$ cat src/rtl/tieoff_gate.sv
// Run-time tie-off for NCH valid/ready channels: pass-through or a safe constant,
// switched only on packet boundaries so consumers never see a truncated packet.

module tieoff_lane #(
  parameter int          W       = 4,
  parameter logic [W-1:0] TIE    = '0,
  parameter bit          DISCARD = 1'b0
) (
  input  logic         clk,
  input  logic         rstN,
  input  logic         srcValid,
  input  logic [W-1:0] srcData,
  input  logic         srcLast,
  output logic         srcReady,
  output logic         outValid,
  output logic [W-1:0] outData,
  input  logic         outReady,
  input  logic         tieReq,
  output logic         tieAck,
  output logic         nextTied
);
  typedef enum logic [1:0] {LIVE, DRAIN, TIED} state_t;

  state_t state, nextState;
  logic   inPkt, nextInPkt, accept, tied;

  assign tied     = (state == TIED);
  assign srcReady = tied ? DISCARD : outReady;
  assign outValid = tied ? 1'b0 : srcValid;
  assign outData  = tied ? TIE : srcData;
  assign accept   = srcValid && srcReady;
  assign nextInPkt = accept ? !srcLast : inPkt;

  // A withdrawn request wins over draining; a tied channel with an open discarded
  // packet keeps dropping until its last beat so nothing partial leaks out.
  always_comb begin
    nextState = state;
    unique case (state)
      LIVE:    if (tieReq) nextState = nextInPkt ? DRAIN : TIED;
      DRAIN:   if (!tieReq) nextState = LIVE;
               else if (!nextInPkt) nextState = TIED;
      TIED:    if (!tieReq && !nextInPkt) nextState = LIVE;
      default: nextState = TIED;
    endcase
  end

  always_ff @(posedge clk or negedge rstN) begin
    if (!rstN) begin
      state <= TIED;
      inPkt <= 1'b0;
    end else begin
      state <= nextState;
      inPkt <= nextInPkt;
    end
  end

  assign tieAck   = tied;
  assign nextTied = (nextState == TIED);
endmodule

module tieoff_gate #(
  parameter int                 NCH             = 4,
  parameter int                 W               = 4,
  parameter logic [NCH*W-1:0]   TIE_VALUE       = {NCH*W{1'b0}},
  parameter logic [NCH-1:0]     ACTIVE_LOW_MASK = {NCH{1'b0}},
  parameter logic [NCH-1:0]     DISCARD_MASK    = {NCH{1'b0}}
) (
  input  logic                       clk,
  input  logic                       reset_l,
  input  logic [NCH-1:0]             src_valid,
  input  logic [NCH*W-1:0]           src_data,
  input  logic [NCH-1:0]             src_last,
  output logic [NCH-1:0]             src_ready,
  output logic [NCH-1:0]             out_valid,
  output logic [NCH*W-1:0]           out_data,
  input  logic [NCH-1:0]             out_ready,
  input  logic [NCH-1:0]             tie_req,
  output logic [NCH-1:0]             tie_ack,
  output logic [$clog2(NCH+1)-1:0]   tied_count
);
  localparam int CW = $clog2(NCH+1);

  logic [NCH-1:0] nextTied;
  logic [CW-1:0]  nextCount;

  for (genvar i = 0; i < NCH; i++) begin : gLane
    localparam logic [W-1:0] TV = ACTIVE_LOW_MASK[i] ? {W{1'b1}} : TIE_VALUE[i*W +: W];
    tieoff_lane #(.W(W), .TIE(TV), .DISCARD(DISCARD_MASK[i])) uLane (
      .clk      (clk),
      .rstN     (reset_l),
      .srcValid (src_valid[i]),
      .srcData  (src_data[i*W +: W]),
      .srcLast  (src_last[i]),
      .srcReady (src_ready[i]),
      .outValid (out_valid[i]),
      .outData  (out_data[i*W +: W]),
      .outReady (out_ready[i]),
      .tieReq   (tie_req[i]),
      .tieAck   (tie_ack[i]),
      .nextTied (nextTied[i])
    );
  end

  always_comb begin
    nextCount = '0;
    for (int i = 0; i < NCH; i++) nextCount = nextCount + CW'(nextTied[i]);
  end

  // Count is registered from next-state so it moves on the same edge as tie_ack.
  always_ff @(posedge clk or negedge reset_l) begin
    if (!reset_l) tied_count <= CW'(NCH);
    else          tied_count <= nextCount;
  end
endmodule

$ cat config.mk
export PLATFORM = ihp-sg13g2
export DESIGN_NAME = tieoff_gate
export DESIGN_NICKNAME = d
export VERILOG_FILES = /design/src/rtl/tieoff_gate.sv
export SDC_FILE = /design/constraint.sdc
export NUM_CORES = 1
export LEC_CHECK = 0
export ABC_AREA = 1
export BUFFER_PORTS_ARGS = -buffer_cell sg13g2_buf_2
export CAP_MARGIN = 20
export CORE_ASPECT_RATIO = 1.1
export CORE_MARGIN = 20
export CORE_UTILIZATION = 40
export DETAILED_ROUTE_END_ITERATION = 16
export PLACE_DENSITY = 0.82
export SLEW_MARGIN = 20
export SYNTH_ARGS = -nofsm -noshare
export SYNTH_HDL_FRONTEND = slang
export SYNTH_SLANG_ARGS = --single-unit
$ cat constraint.sdc
create_clock -name clk -period 1 [get_ports clk]
set_input_delay 0.05 -clock clk [delete_from_list [all_inputs] [get_ports clk]]
set_output_delay 0.05 -clock clk [all_outputs]
set_load 0.05 [all_outputs]
# After elaboration in Yosys (flattened, before gate mapping)
# Cells that the tools add are included.
[op_classes] n_addsub=3 n_eq_ne=12 muxes=40 reduce_logical=24
[ops] operator="2-to-1 mux 2 bit" count=20
[ops] operator="case mux 2 bit (3 select lines)" count=4
[ops] operator="equality test 2 bit (second input constant)" count=8
[ops] operator="2-to-1 mux 4 bit" count=4
[ops] operator="logical NOT 1 bit" count=12
[ops] operator="2-to-1 mux 1 bit" count=12
[ops] operator="equality test 2 x 1 -> 1 bit (second input constant)" count=4
[ops] operator="logical AND 1 bit" count=8
[ops] operator="logical NOT 2 bit" count=4
[ops] operator="adder 2 x 1 -> 3 bit" count=1
[ops] operator="adder 3 x 1 -> 3 bit" count=1
[ops] operator="adder 1 x 1 -> 2 bit" count=1
[totals] ff_bits=15 inputBits=34 output_inout_bits=31 word_cells=88

# Depth between registers and ports, before layout
# Gate-level depths: netlist of run 1.
[depth] depth_word=12 depth_mapped=13 depth_no_buf=13

# By module
# Synthesis of run 1 repeated with hierarchy kept, for this count alone.
[unflattened] hier_cells=112 hier_area_um2=1616.6
[modules_own_cells] mod="tieoff_lane" instances=4 cells_each=23 area_each_um2=332.0 seq_area_each_um2=147.0
[modules_own_cells] mod="tieoff_gate" instances=1 cells_each=20 area_each_um2=288.5 seq_area_each_um2=147.0

# Least setup slack after synthesis of run 1
# No wires, ideal clock.
[synth_path] path_type="reg2reg" start="reg gLane[0].uLane.state[1]" end="reg tied_count[1]" setup_ns=0.119 t_arrival_ns=0.926 required_ns=0.881 slack_ns=-0.045 stages_incl_launch_ff=12 path_buffers=0 synth_period_minus_slack_ns=1.045 cell_sequence="dfrbpq_1 nor2_2 nor2b_2 nand3_1 nand3_1 nand2_1 nand2_2 nand2_1 nand3_1 nand2_2 nand3_1 nand2_1"
[synth_between] elab_chain_cells=12 elab_cells_between_ends=18 cone_classes="add/sub (3); eq/ne (3); mux (8); reduce/logical (4)"
[synth_lines] item="start, declared" line="24" text="state_t state, nextState;"
[synth_lines] item="start signal, assigned" line="52" text="state <= nextState;"
[synth_lines] item="equality test 2 bit (*)" line="27" text="assign tied = (state == TIED);"
[synth_lines] item="via gLane[0].uLane.tieAck" line="19" text="output logic tieAck,"
[synth_lines] item="2-to-1 mux 1 bit (*)" line="28" text="assign srcReady = tied ? DISCARD : outReady;"
[synth_lines] item="via gLane[0].uLane.srcReady" line="14" text="output logic srcReady,"
[synth_lines] item="logical AND 1 bit (*)" line="31" text="assign accept = srcValid && srcReady;"
[synth_lines] item="2-to-1 mux 1 bit (*)" line="32" text="assign nextInPkt = accept ? !srcLast : inPkt;"
[synth_lines] item="logical NOT 1 bit"
[synth_lines] item="logical AND 1 bit" line="42" text="TIED: if (!tieReq && !nextInPkt) nextState = LIVE;"
[synth_lines] item="2-to-1 mux 2 bit" line="42"
[synth_lines] item="case mux 2 bit (3 select lines) (*)" line="38" text="unique case (state)"
[synth_lines] item="equality test 2 bit (*)" line="58" text="assign nextTied = (nextState == TIED);"
[synth_lines] item="adder 1 x 1 -> 2 bit (*)" line="106" text="for (int i = 0; i < NCH; i++) nextCount = nextCount + CW'(nextTied[i]);"
[synth_lines] item="adder 2 x 1 -> 3 bit (*)" line="106"
[synth_lines] item="adder 3 x 1 -> 3 bit (*)" line="106"
[synth_lines] item="via nextCount[1]" line="84" text="logic [CW-1:0] nextCount;"
[synth_lines] item="end signal, assigned" line="111" text="if (!reset_l) tied_count <= CW'(NCH);"
[synth_lines] item="end signal, assigned" line="112" text="else tied_count <= nextCount;"
[synth_lines] item="end, declared" line="79" text="output logic [$clog2(NCH+1)-1:0] tied_count"
# The timed path passes the listed nets; every way through them passes the cells marked *.

# Final worst setup path of run 1
[layout_path] start="reg gLane[0].uLane.state[1]" end="reg tied_count[1]"
[layout_between] elab_chain_cells=12 elab_cells_between_ends=18 cone_classes="add/sub (3); eq/ne (3); mux (8); reduce/logical (4)"
[layout_lines] item="equality test 2 bit" line="27, 38"
[layout_lines] item="2-to-1 mux 1 bit" line="28"
[layout_lines] item="logical AND 1 bit" line="31"
[layout_lines] item="2-to-1 mux 1 bit" line="32"
[layout_lines] item="logical NOT 1 bit"
[layout_lines] item="logical AND 1 bit" line="42"
[layout_lines] item="2-to-1 mux 2 bit" line="42"
[layout_lines] item="case mux 2 bit (3 select lines) (*)" line="38"
[layout_lines] item="equality test 2 bit (*)" line="58"
[layout_lines] item="adder 1 x 1 -> 2 bit (*)" line="106"
[layout_lines] item="adder 2 x 1 -> 3 bit (*)" line="106"
[layout_lines] item="adder 3 x 1 -> 3 bit (*)" line="106"
[layout_lines] item="via nextCount[1]" line="84"
# Marked as above.

==> reports/results.ini, run 1 <==
[status]
status = finished, violations left
violations = setup timing

[layout]
final_area_mm2 = 0.00257
nets = 256
n_antenna_cell = 0
area_delta_synth_final_pct = 50.9
drive_gt1_frac = 0.493
fin_util = 0.645

[flow_run]
max_cap_viol_count = 0

[synthesis]
synth_nets = 159
synthMuxAreaShare = 0
synth_cell_types = 20
synthXorXnorAreaFrac = 0.00853
yosysTopAreaCell = dfrbpq_1
syn_area_per_cell_um2 = 13.6
synthTopCellsByArea = dfrbpq_1 (43%), nor2b_1 (10%), nand3_1 (5.9%)
yosys.area_share.simple = 0.396
synth_comb_area_leader = simple AND/OR/NAND/NOR gates
synth_top_area_frac = 0.432
synth_compound_area_frac = 0.0490
ys_seq_area_frac = 0.432
yosys_warnings = 1
synth.cell_area_mm2 = 0.00170
yosys_register_bits = 15
synthCells = 125

[setup_path]
slowest_delay_ns = 0.20
arrival_ns = 1.28
crit_path_cell_trace = nor2_2 > nor2b_2 > nand3_1 > nand3_1 > buf_2 > a21oi_2 > nand2_2 > nand3_1 > nand2_2 > nand3_1 > nand2_1
path_common_cell = nand3_1
path_class = reg2reg
reg2reg_from = gLane[0].uLane.state[1]$_DFF_PN1_
rrSetupSlack_ns = -0.22
rr_endpoint = tied_count[1]$_DFF_PN0_
crit_start = gLane[0].uLane.state[1]$_DFF_PN1_
cp.depth = 11
cp_max_fo = 3
cp-end-kind = flip-flop
slowest_stage = dfrbpq_1
critPathTopFamily = simple AND/OR/NAND/NOR gates
rr_worst_depth = 11
critPathLaunchType = flip-flop
critical_path_buf_inv_count = 1
worstPathRequired_ns = 1.06
cp-endpoint = tied_count[1]$_DFF_PN0_

[die]
io_pins = 65
dieArea_mm2 = 0.0111
taps = 0
rows = 17
core_area_mm2 = 0.00398
fp.dieW_um = 102
start_util = 0.428
die_h_um = 108

[route]
drt-wirelength-per-cell_um = 21.7
num_vias = 1072
drt_iter0_markers = 41
drc = 0
drtPass1Iterations = 4
drt-total-wl_mm = 4.79
final_antenna_net_count = 0
via_per_inst = 4.85

[sta]
tightest_slew_ns = 0.192
setup_ws_ns = -0.219
hold_viol = 0
maxSlewHeadroom = 0.923
drv_fanout = 0
fmax_ghz = 0.821
finalCritPeriodShare = 1.22
finClkSkew_ns = 0.00745
finalHoldWorstSlack_ns = 0.0398
maxSlewViolCount = 0
rsz0062_at_grt = true
min_period_ns = 1.22
setup_viol = 3

[place]
port_buffers = 64
place_ws_ns = -0.164
place_hpwl_mm = 4.01
place.gp.congestion = 0.582
placed_cell_area_mm2 = 0.00239

[global_route]
grt_usage = 0.0594
grt_pass1_wl_mm = 7.19
grt_antenna_before_repair = 0
grt_pass1_vias = 1036
grt_max_degree = 9
grt-ovfl-total = 0

[pwr]
max-vdd-ir-drop_v = 0.0107
leakage_nw = 103
power_density_mw_per_mm2 = 1460
fin_total_pwr_w = 0.00376

[clock_tree]
clockRootBuffer = buf_2
clk_pin_slew_worst_paths_ns = 0.05
cts.htree.levels = 2
clk_path_buf_depth = 2
cts_tree = done
cts_made_buffers = 5
cts.sinks = 15
clock_latency_ns = 0.18

[hold_path]
min_path_type = in2reg

state kept, by name (all words and copies together), names as in the netlist:
register	count
gLane.uLane.state	8
tied_count	3
gLane.uLane.inPkt	4
stage by stage:
step	TNS (ns)	instances
floorplan	-0.0742	125
global placement	-0.130	202
detailed placement	-0.291	202
CTS	-0.313	212
global route	-0.832	221
finish	-0.451	221
worst min path at each step:
stage,startpoint,end,depth (start not counted)
finish,tie_req[0],gLane[0].uLane.state[0]$_DFF_PN0_,2
global route,tie_req[0],gLane[0].uLane.state[0]$_DFF_PN0_,2
CTS,tie_req[0],gLane[0].uLane.state[0]$_DFF_PN0_,2
detailed placement,tie_req[2],gLane[2].uLane.state[0]$_DFF_PN0_,2
global placement,tie_req[3],gLane[3].uLane.state[0]$_DFF_PN0_,3
floorplan,reset_l,gLane[0].uLane.inPkt$_DFF_PN0_,0
metal layers:
layer,wire (µm),global-route usage,part of all wire,up-vias
Metal4,80,0,0.017,0
Metal5,0,0,0,-
Metal3,1780,0.0761,0.37,24
Metal1,-,-,-,578
Metal2,2940,0.174,0.61,470
cell type report:
cell class | count | area, µm²
Clock inverter | 1 | 5.44
Clock buffer | 5 | 45.4
Sequential cell | 15 | 738
Fill cell | 222 | 1410
Timing Repair Buffer | 102 | 860
Multi-Input combinational cell | 79 | 806
Inverter | 19 | 112
layout by cell type, fill, tap and decap left out:
cell type and n:
a21o_1 1, a21oi_2 4, and3_1 3, buf_1 36, buf_2 71, dfrbpq_1 13, dfrbpq_2 2, inv_1 15
inv_2 5, nand2_1 7, nand2_2 15, nand2b_2 1, nand3_1 11, nand4_1 1, nor2_1 2, nor2_2 6
nor2b_1 19, nor2b_2 5, nor3_1 1, o21ai_1 2, xnor2_1 1
timing repair:
item | 4_1_cts | 5_1_grt
gates resized for setup | 3 | 8
setup buffers | 4 | 10
gates cloned | 0 | 0
pin swaps | 7 | 13
endpoints found under the setup margin | 3 | 5
hold buffers | 0 | 0
power breakdown:
| group | total (W) | internal, W | switching, W |
|---|---|---|---|
| clock | 0.000227 | 0.000102 | 0.000126 |
| sequential | 0.00122 | 0.00116 | 0.0000651 |
| combinational | 0.00231 | 0.000764 | 0.00154 |
| total | 0.00376 | 0.00202 | 0.00173 |
synth_stat cells:
master,number
nand2b_2,1
o21ai_1,2
nand3_1,11
dfrbpq_1,15
a21o_1,1
nor2b_2,5
nor2_2,4
and3_1,3
nand2_2,9
a21oi_2,3
nor2_1,4
buf_1,12
nand2_1,13
inv_1,16
a21oi_1,1
nor3_1,1
inv_2,3
xnor2_1,1
nor2b_1,19
nand4_1,1
kinds of logic after synthesis:
logic type | count (synthesis)
AND/OR/NAND/NOR | 71
buffers and inverters | 31
flip-flops | 15
AO/OA/AOI/OAI | 7
XOR/XNOR | 1
No activity file was read; power rests on OpenSTA's default activity.
==> run 2, diff against run 1 <==
CORE_ASPECT_RATIO = not set   (was 1.1)
CORE_UTILIZATION = 41   (was 40)
CTS_BUF_LIST = sg13g2_buf_8   (was not set)
PLACE_DENSITY = 0.83   (was 0.82)
SKIP_CTS_REPAIR_TIMING = 1   (was not set)
TNS_END_PERCENT = 5   (was not set)
==> run 2 against run 1 <==
Compared with the run above:
- the run still ends with setup timing unresolved
- die area fell by 1.6%
- worst hold slack gained 0.037 ns
- largest power group unchanged
- core utilization is 3.2 points higher
- final cell count fell by 1.4%
- global-route usage is 0.36 points lower
==> reports/results.ini, run 2 (synthesis results as in run 1) <==
[pwr]
max-vdd-ir-drop_v = 0.0111  ; was 0.0107 V
p_sw_frac = 0.431  ; was 0.461
p_comb_frac = 0.558  ; was 0.614
power_switching_w = 0.00173  ; about the same
clock_power_share = 0.135  ; was 0.060
leakage_nw = 102  ; was 103 nW
p_seq_frac = 0.307  ; was 0.326
intPower_w = 0.00228  ; was 0.00202 W
power_density_mw_per_mm2 = 1530  ; was 1460 mW/mm²

[sta]
maxSlewViolCount = 0  ; unchanged
min_period_ns = 1.15  ; was 1.22 ns
finalHoldWorstSlack_ns = 0.0771  ; was 0.0398 ns
finClkSkew_ns = 0.00266  ; was 0.00745 ns
setup_ws_ns = -0.149  ; was -0.219 ns
drv_fanout = 0  ; unchanged
setup_viol = 4  ; was 3
maxSlewHeadroom = 0.921  ; was 0.923
finalCritPeriodShare = 1.15  ; was 1.22
rsz0062_at_grt = true  ; unchanged
tightest_slew_ns = 0.197  ; was 0.192 ns
setup_tns_ns = -0.393  ; was -0.451 ns
fmax_ghz = 0.870  ; was 0.821 GHz
hold_viol = 0  ; unchanged

[route]
num_vias = 1050  ; was 1072
drc = 0  ; unchanged
drt-wirelength-per-cell_um = 21.0  ; was 21.7 µm
drt_iter0_markers = 64  ; was 41
drt-total-wl_mm = 4.58  ; was 4.79 mm
via_per_inst = 4.82  ; was 4.85
final_antenna_net_count = 0  ; unchanged
drtPass1Iterations = 4  ; unchanged

[status]
status = finished, violations left  ; unchanged
violations = setup timing  ; unchanged

[layout]
nets = 253  ; was 256
area_delta_synth_final_pct = 53.6  ; was 50.9%
fillers = 183  ; was 222
drive_gt1_frac = 0.472  ; was 0.493
largest_register = gLane.uLane.state  ; unchanged
final_cell_mix = buf_2 (64), buf_1 (34), nor2b_1 (19)  ; was buf_2 (71), buf_1 (36), nor2b_1 (19)
final_common_cell = buf_2  ; unchanged
n_antenna_cell = 0  ; unchanged
largest_registers = gLane.uLane.state (8), gLane.uLane.inPkt (4), tied_count (3)  ; unchanged
largest_reg_flops = 8  ; unchanged

[die]
fp.dieW_um = 104  ; was 102 µm
dieArea_mm2 = 0.0109  ; was 0.0111 mm²
io_pins = 65  ; unchanged
taps = 0  ; unchanged
rows = 16  ; was 17
core_area_mm2 = 0.00386  ; was 0.00398 mm²
die_h_um = 104  ; was 108 µm
start_util = 0.441  ; was 0.428

[clock_tree]
clock_latency_ns = 0.14  ; was 0.18 ns
cts_tree = done  ; unchanged
cts_made_buffers = 5  ; unchanged
clk_pin_slew_worst_paths_ns = 0.02  ; was 0.05 ns
cts.htree.levels = 2  ; unchanged
clk_path_buf_depth = 2  ; unchanged
clockRootBuffer = buf_8  ; was buf_2
cts.sinks = 15  ; unchanged

[setup_path]
cp-endpoint = tied_count[1]$_DFF_PN0_  ; unchanged
cp-end-kind = flip-flop  ; unchanged
path_class = reg2reg  ; unchanged
crit_start = gLane[1].uLane.state[0]$_DFF_PN0_  ; was gLane[0].uLane.state[1]$_DFF_PN1_
cp_max_fo = 3  ; unchanged
arrival_ns = 1.17  ; was 1.28 ns
critPathLaunchType = flip-flop  ; unchanged
rr_worst_depth = 12  ; was 11
worstPathRequired_ns = 1.02  ; was 1.06 ns
reg2reg_from = gLane[1].uLane.state[0]$_DFF_PN0_  ; was gLane[0].uLane.state[1]$_DFF_PN1_
rrSetupSlack_ns = -0.15  ; was -0.22 ns
rr_endpoint = tied_count[1]$_DFF_PN0_  ; unchanged

[global_route]
grt-ovfl-total = 0  ; unchanged
grt_pass1_wl_mm = 6.28  ; was 7.19 mm
grt_pass1_vias = 962  ; was 1036
grt_usage = 0.0558  ; was 0.0594
grt_max_degree = 8  ; was 9
grt_antenna_before_repair = 0  ; unchanged

[place]
port_buffers = 64  ; unchanged
place_ws_ns = -0.126  ; was -0.164 ns
place.gp.congestion = 0.586  ; was 0.582
place_hpwl_mm = 3.85  ; was 4.01 mm

[flow_run]
max_cap_viol_count = 0  ; unchanged

[hold_path]
hp-start = tie_req[1]  ; was tie_req[0]
min_path_type = in2reg  ; unchanged

[run 2: changes by cell type in the layout (fill, tap and decap cells not counted)]
cell,delta
nand2_1,+2
nand2_2,-2
buf_1,-2
inv_1,+2
buf_8,+6
buf_2,-7
a21oi_1,+1
a21oi_2,-1
inv_2,-2
[run 2: worst max-delay path, cell delays in order, from the launching register on]
cell and delay (ns):
dfrbpq_2 0.19, nor2_2 0.05, nor2b_2 0.07, nand2_2 0.06, nand2_2 0.04, nand3_1 0.13
nand2_1 0.08, nand2b_2 0.08, nand2_2 0.05, nand3_1 0.09, nand2_2 0.06, nand3_1 0.08
nand2_1 0.04
[run 2: power by group through the flow]
stage	Sequential [W]	Clock, W	Combinational [W]
5_1_grt	0.00125	0.000581	0.00239
3_3_place_gp	0.00123	0	0.00206
6_report	0.00123	0.000542	0.00224
3_5_place_dp	0.00123	0	0.00213
4_1_cts	0.00123	0.000553	0.00213
2_1_floorplan	0.00129	0	0.00143
[run 2: final cells by class]
class / count / area (µm²) / share of cell area
timing repair buffer: 99 / 851 / 0.325
clock inverter: 1 / 5.44 / 0.00208
multi-input combinational: 79 / 793 / 0.303
inverter: 19 / 109 / 0.0416
sequential: 15 / 738 / 0.282
clock buffer: 5 / 118 / 0.0451
[run 2: worst min-delay path by stage]
| stage | end | slack [ns] | depth (start not counted) |
|---|---|---|---|
| after floorplan | gLane[0].uLane.inPkt$_DFF_PN0_ | 0.15 | 0 |
| after global placement | gLane[1].uLane.state[0]$_DFF_PN0_ | 0.22 | 2 |
| after detailed placement | gLane[0].uLane.state[0]$_DFF_PN0_ | 0.22 | 2 |
| after CTS | gLane[1].uLane.state[0]$_DFF_PN0_ | 0.07 | 2 |
| after global routing | gLane[1].uLane.state[0]$_DFF_PN0_ | 0.07 | 2 |
| final | gLane[1].uLane.state[0]$_DFF_PN0_ | 0.08 | 2 |
[run 2: routing by layer]
metal	routed length [µm]	track usage	up-vias	share of wire
Metal2	2680	0.160	446	0.58
Metal4	97	0	2	0.021
Metal3	1800	0.0750	29	0.39
Metal1	-	-	573	-
Metal5	7	0	-	0.0015
[run 2: per-stage QoR]
step / instance area [µm²] / total power, W / utilization / instances
after floorplan: 1710 / 0.00272 / - / 125
final: 2610 / 0.00401 / 0.677 / 218
after global routing: 2610 / 0.00422 / 0.677 / 218
after global placement: 2390 / 0.00329 / 0.618 / 202
after CTS: 2510 / 0.00391 / 0.650 / 208
after detailed placement: 2390 / 0.00336 / 0.618 / 202
==> run 3, diff against run 2 <==
CORE_AREA = 20 20 83 86   (was not set)
CORE_MARGIN = not set   (was 20)
CORE_UTILIZATION = not set   (was 41)
DIE_AREA = 0 0 103 106   (was not set)
PLACE_DENSITY = 0.84   (was 0.83)
clock period = 1.1 ns   (was 1 ns; I/O delays follow)
==> run 3 against run 2 <==
Compared with the run above:
- the run still ends with setup timing unresolved
- combinational power is 16% lower
- design area is 8.0% lower
- fmax is 7.5% lower
- routed wire length is 3.4% higher
- non-clock buffer count is 26 lower
- die area is 0.11% higher
- sequential share of layout area is 2.4 points higher
- largest cell class is now multi-input combinational cells
==> reports/results.ini, run 3 (synthesis results as in run 1) <==
[status]
status = finished, violations left  ; unchanged
violations = setup timing  ; unchanged

[sta]
maxSlewViolCount = 0  ; unchanged
setup_ws_ns = -0.142  ; was -0.149 ns
drv_fanout = 0  ; unchanged
maxSlewHeadroom = 0.909  ; was 0.921
tightest_slew_ns = 0.227  ; was 0.197 ns
min_period_ns = 1.24  ; was 1.15 ns
finalCritPeriodShare = 1.13  ; was 1.15
hold_viol = 0  ; unchanged
fmax_ghz = 0.805  ; was 0.870 GHz
finClkSkew_ns = 0.00277  ; was 0.00266 ns
setup_tns_ns = -0.227  ; was -0.393 ns
finalHoldWorstSlack_ns = 0.0834  ; was 0.0771 ns
setup_viol = 2  ; was 4
rsz0062_at_grt = true  ; unchanged

[die]
dieArea_mm2 = 0.0109  ; about the same
core_area_mm2 = 0.00377  ; was 0.00386 mm²
io_pins = 65  ; unchanged
rows = 16  ; unchanged
fp.dieW_um = 103  ; was 104 µm
die_h_um = 106  ; was 104 µm
start_util = 0.451  ; was 0.441
taps = 0  ; unchanged

[clock_tree]
cts.htree.levels = 2  ; unchanged
cts.sinks = 15  ; unchanged
clock_latency_ns = 0.14  ; about the same
cts_made_buffers = 5  ; unchanged
clockRootBuffer = buf_8  ; unchanged
clk_path_buf_depth = 2  ; unchanged
clk_pin_slew_worst_paths_ns = 0.02  ; about the same
cts_tree = done  ; unchanged

[pwr]
p_comb_frac = 0.539  ; was 0.558
p_seq_frac = 0.319  ; was 0.307
power_switching_w = 0.00156  ; was 0.00173 W
max-vdd-ir-drop_v = 0.00911  ; was 0.0111 V
leakage_nw = 104  ; was 102 nW
fin_total_pwr_w = 0.00351  ; was 0.00401 W
intPower_w = 0.00195  ; was 0.00228 W
p_sw_frac = 0.444  ; was 0.431
clock_power_share = 0.142  ; was 0.135
power_density_mw_per_mm2 = 1460  ; was 1530 mW/mm²

[setup_path]
path_class = reg2reg  ; unchanged
cp_max_fo = 3  ; unchanged
arrival_ns = 1.27  ; was 1.17 ns
worstPathRequired_ns = 1.12  ; was 1.02 ns
critPathLaunchType = flip-flop  ; unchanged
cp-end-kind = flip-flop  ; unchanged

[layout]
area_delta_synth_final_pct = 41.4  ; was 53.6%
final_cell_mix = buf_2 (64), nor2b_1 (19), inv_1 (17)  ; was buf_2 (64), buf_1 (34), nor2b_1 (19)
largest_reg_flops = 8  ; unchanged
final_common_cell = buf_2  ; unchanged
largest_registers = gLane.uLane.state (8), gLane.uLane.inPkt (4), tied_count (3)  ; unchanged
stdcell_count = 192  ; was 218
nets = 227  ; was 253
largest_register = gLane.uLane.state  ; unchanged
drive_gt1_frac = 0.526  ; was 0.472
n_antenna_cell = 0  ; unchanged

[global_route]
grt_antenna_before_repair = 0  ; unchanged
grt_usage = 0.0609  ; was 0.0558
grt_pass1_vias = 948  ; was 962
grt_max_degree = 9  ; was 8
grt_pass1_wl_mm = 6.80  ; was 6.28 mm
grt-ovfl-total = 0  ; unchanged

[hold_path]
min_path_type = in2reg  ; unchanged

[place]
place.gp.congestion = 0.622  ; was 0.586
place_hpwl_mm = 4.05  ; was 3.85 mm
dp_cells = 184  ; was 202
place_ws_ns = -0.0813  ; was -0.126 ns
port_buffers = 64  ; unchanged

[route]
drt_iter0_markers = 81  ; was 64
drt-total-wl_mm = 4.74  ; was 4.58 mm
drtPass1Iterations = 4  ; unchanged
via_per_inst = 5.06  ; was 4.82
wl_metal3_mm = 1.70  ; was 1.80 mm
wl_metal4_um = 249  ; was 97 µm
num_vias = 971  ; was 1050
final_antenna_net_count = 0  ; unchanged
drt-wirelength-per-cell_um = 24.7  ; was 21.0 µm
wl_metal2_mm = 2.79  ; was 2.68 mm
drc = 0  ; unchanged

[flow_run]
max_cap_viol_count = 0  ; unchanged

run 3: cell type report:
type	instances	area [µm²]
flip-flops and latches	15	738
inverters	19	109
clock buffers	5	118
clock inverters	1	5.44
multi-input cells	79	789
fillers	208	1370
repair buffers	73	646
run 3: power groups by stage:
| stage | combinational [W] | clock [W] | sequential (W) |
|---|---|---|---|
| 6_report | 0.00189 | 0.000497 | 0.00112 |
| 3_3_place_gp | 0.00176 | 0 | 0.00112 |
| 2_1_floorplan | 0.00129 | 0 | 0.00117 |
| 4_1_cts | 0.00185 | 0.000503 | 0.00112 |
| 5_1_grt | 0.00203 | 0.000529 | 0.00113 |
| 3_5_place_dp | 0.00183 | 0 | 0.00112 |
run 3: path summary, 6_finish.rpt:
path	depth (start not counted)	end	startpoint	slack, ns
hold reg to reg	2	gLane[3].uLane.state[0]$_DFF_PN0_	gLane[3].uLane.state[1]$_DFF_PN1_	0.30
min in group asynchronous	1	gLane[1].uLane.state[1]$_DFF_PN1_	reset_l	0.17
setup / recovery	12	tied_count[1]$_DFF_PN0_	gLane[0].uLane.state[0]$_DFF_PN0_	-0.14
hold / removal	2	gLane[0].uLane.state[0]$_DFF_PN0_	tie_req[0]	0.08
setup reg to reg	12	tied_count[1]$_DFF_PN0_	gLane[0].uLane.state[0]$_DFF_PN0_	-0.14
max in group asynchronous	2	gLane[2].uLane.state[0]$_DFF_PN0_	reset_l	0.63
run 3: through the flow:
stage           util  area, µm²
2_1_floorplan      -       1700
3_3_place_gp   0.595       2250
3_5_place_dp   0.595       2250
4_1_cts        0.628       2370
5_1_grt        0.638       2410
6_report       0.638       2410
run 3: metal layers:
layer / vias to the layer above / part of all wire / global-route usage
Metal1: 518 / - / -
Metal3: 30 / 0.36 / 0.0727
Metal4: 0 / 0.053 / 0
Metal5: - / 0 / 0
Metal2: 423 / 0.59 / 0.189
run 3: worst max-delay path: stages, from the launching register on:
cell      delay [ns]
dfrbpq_2        0.18
nor2_2          0.04
nor2b_2         0.08
nand2_2         0.06
nand2_2         0.05
nand3_1         0.11
buf_1           0.10
a21oi_2         0.12
nand2_2         0.07
nand3_1         0.07
nand3_1         0.13
nand2_2         0.07
nand2_2         0.04
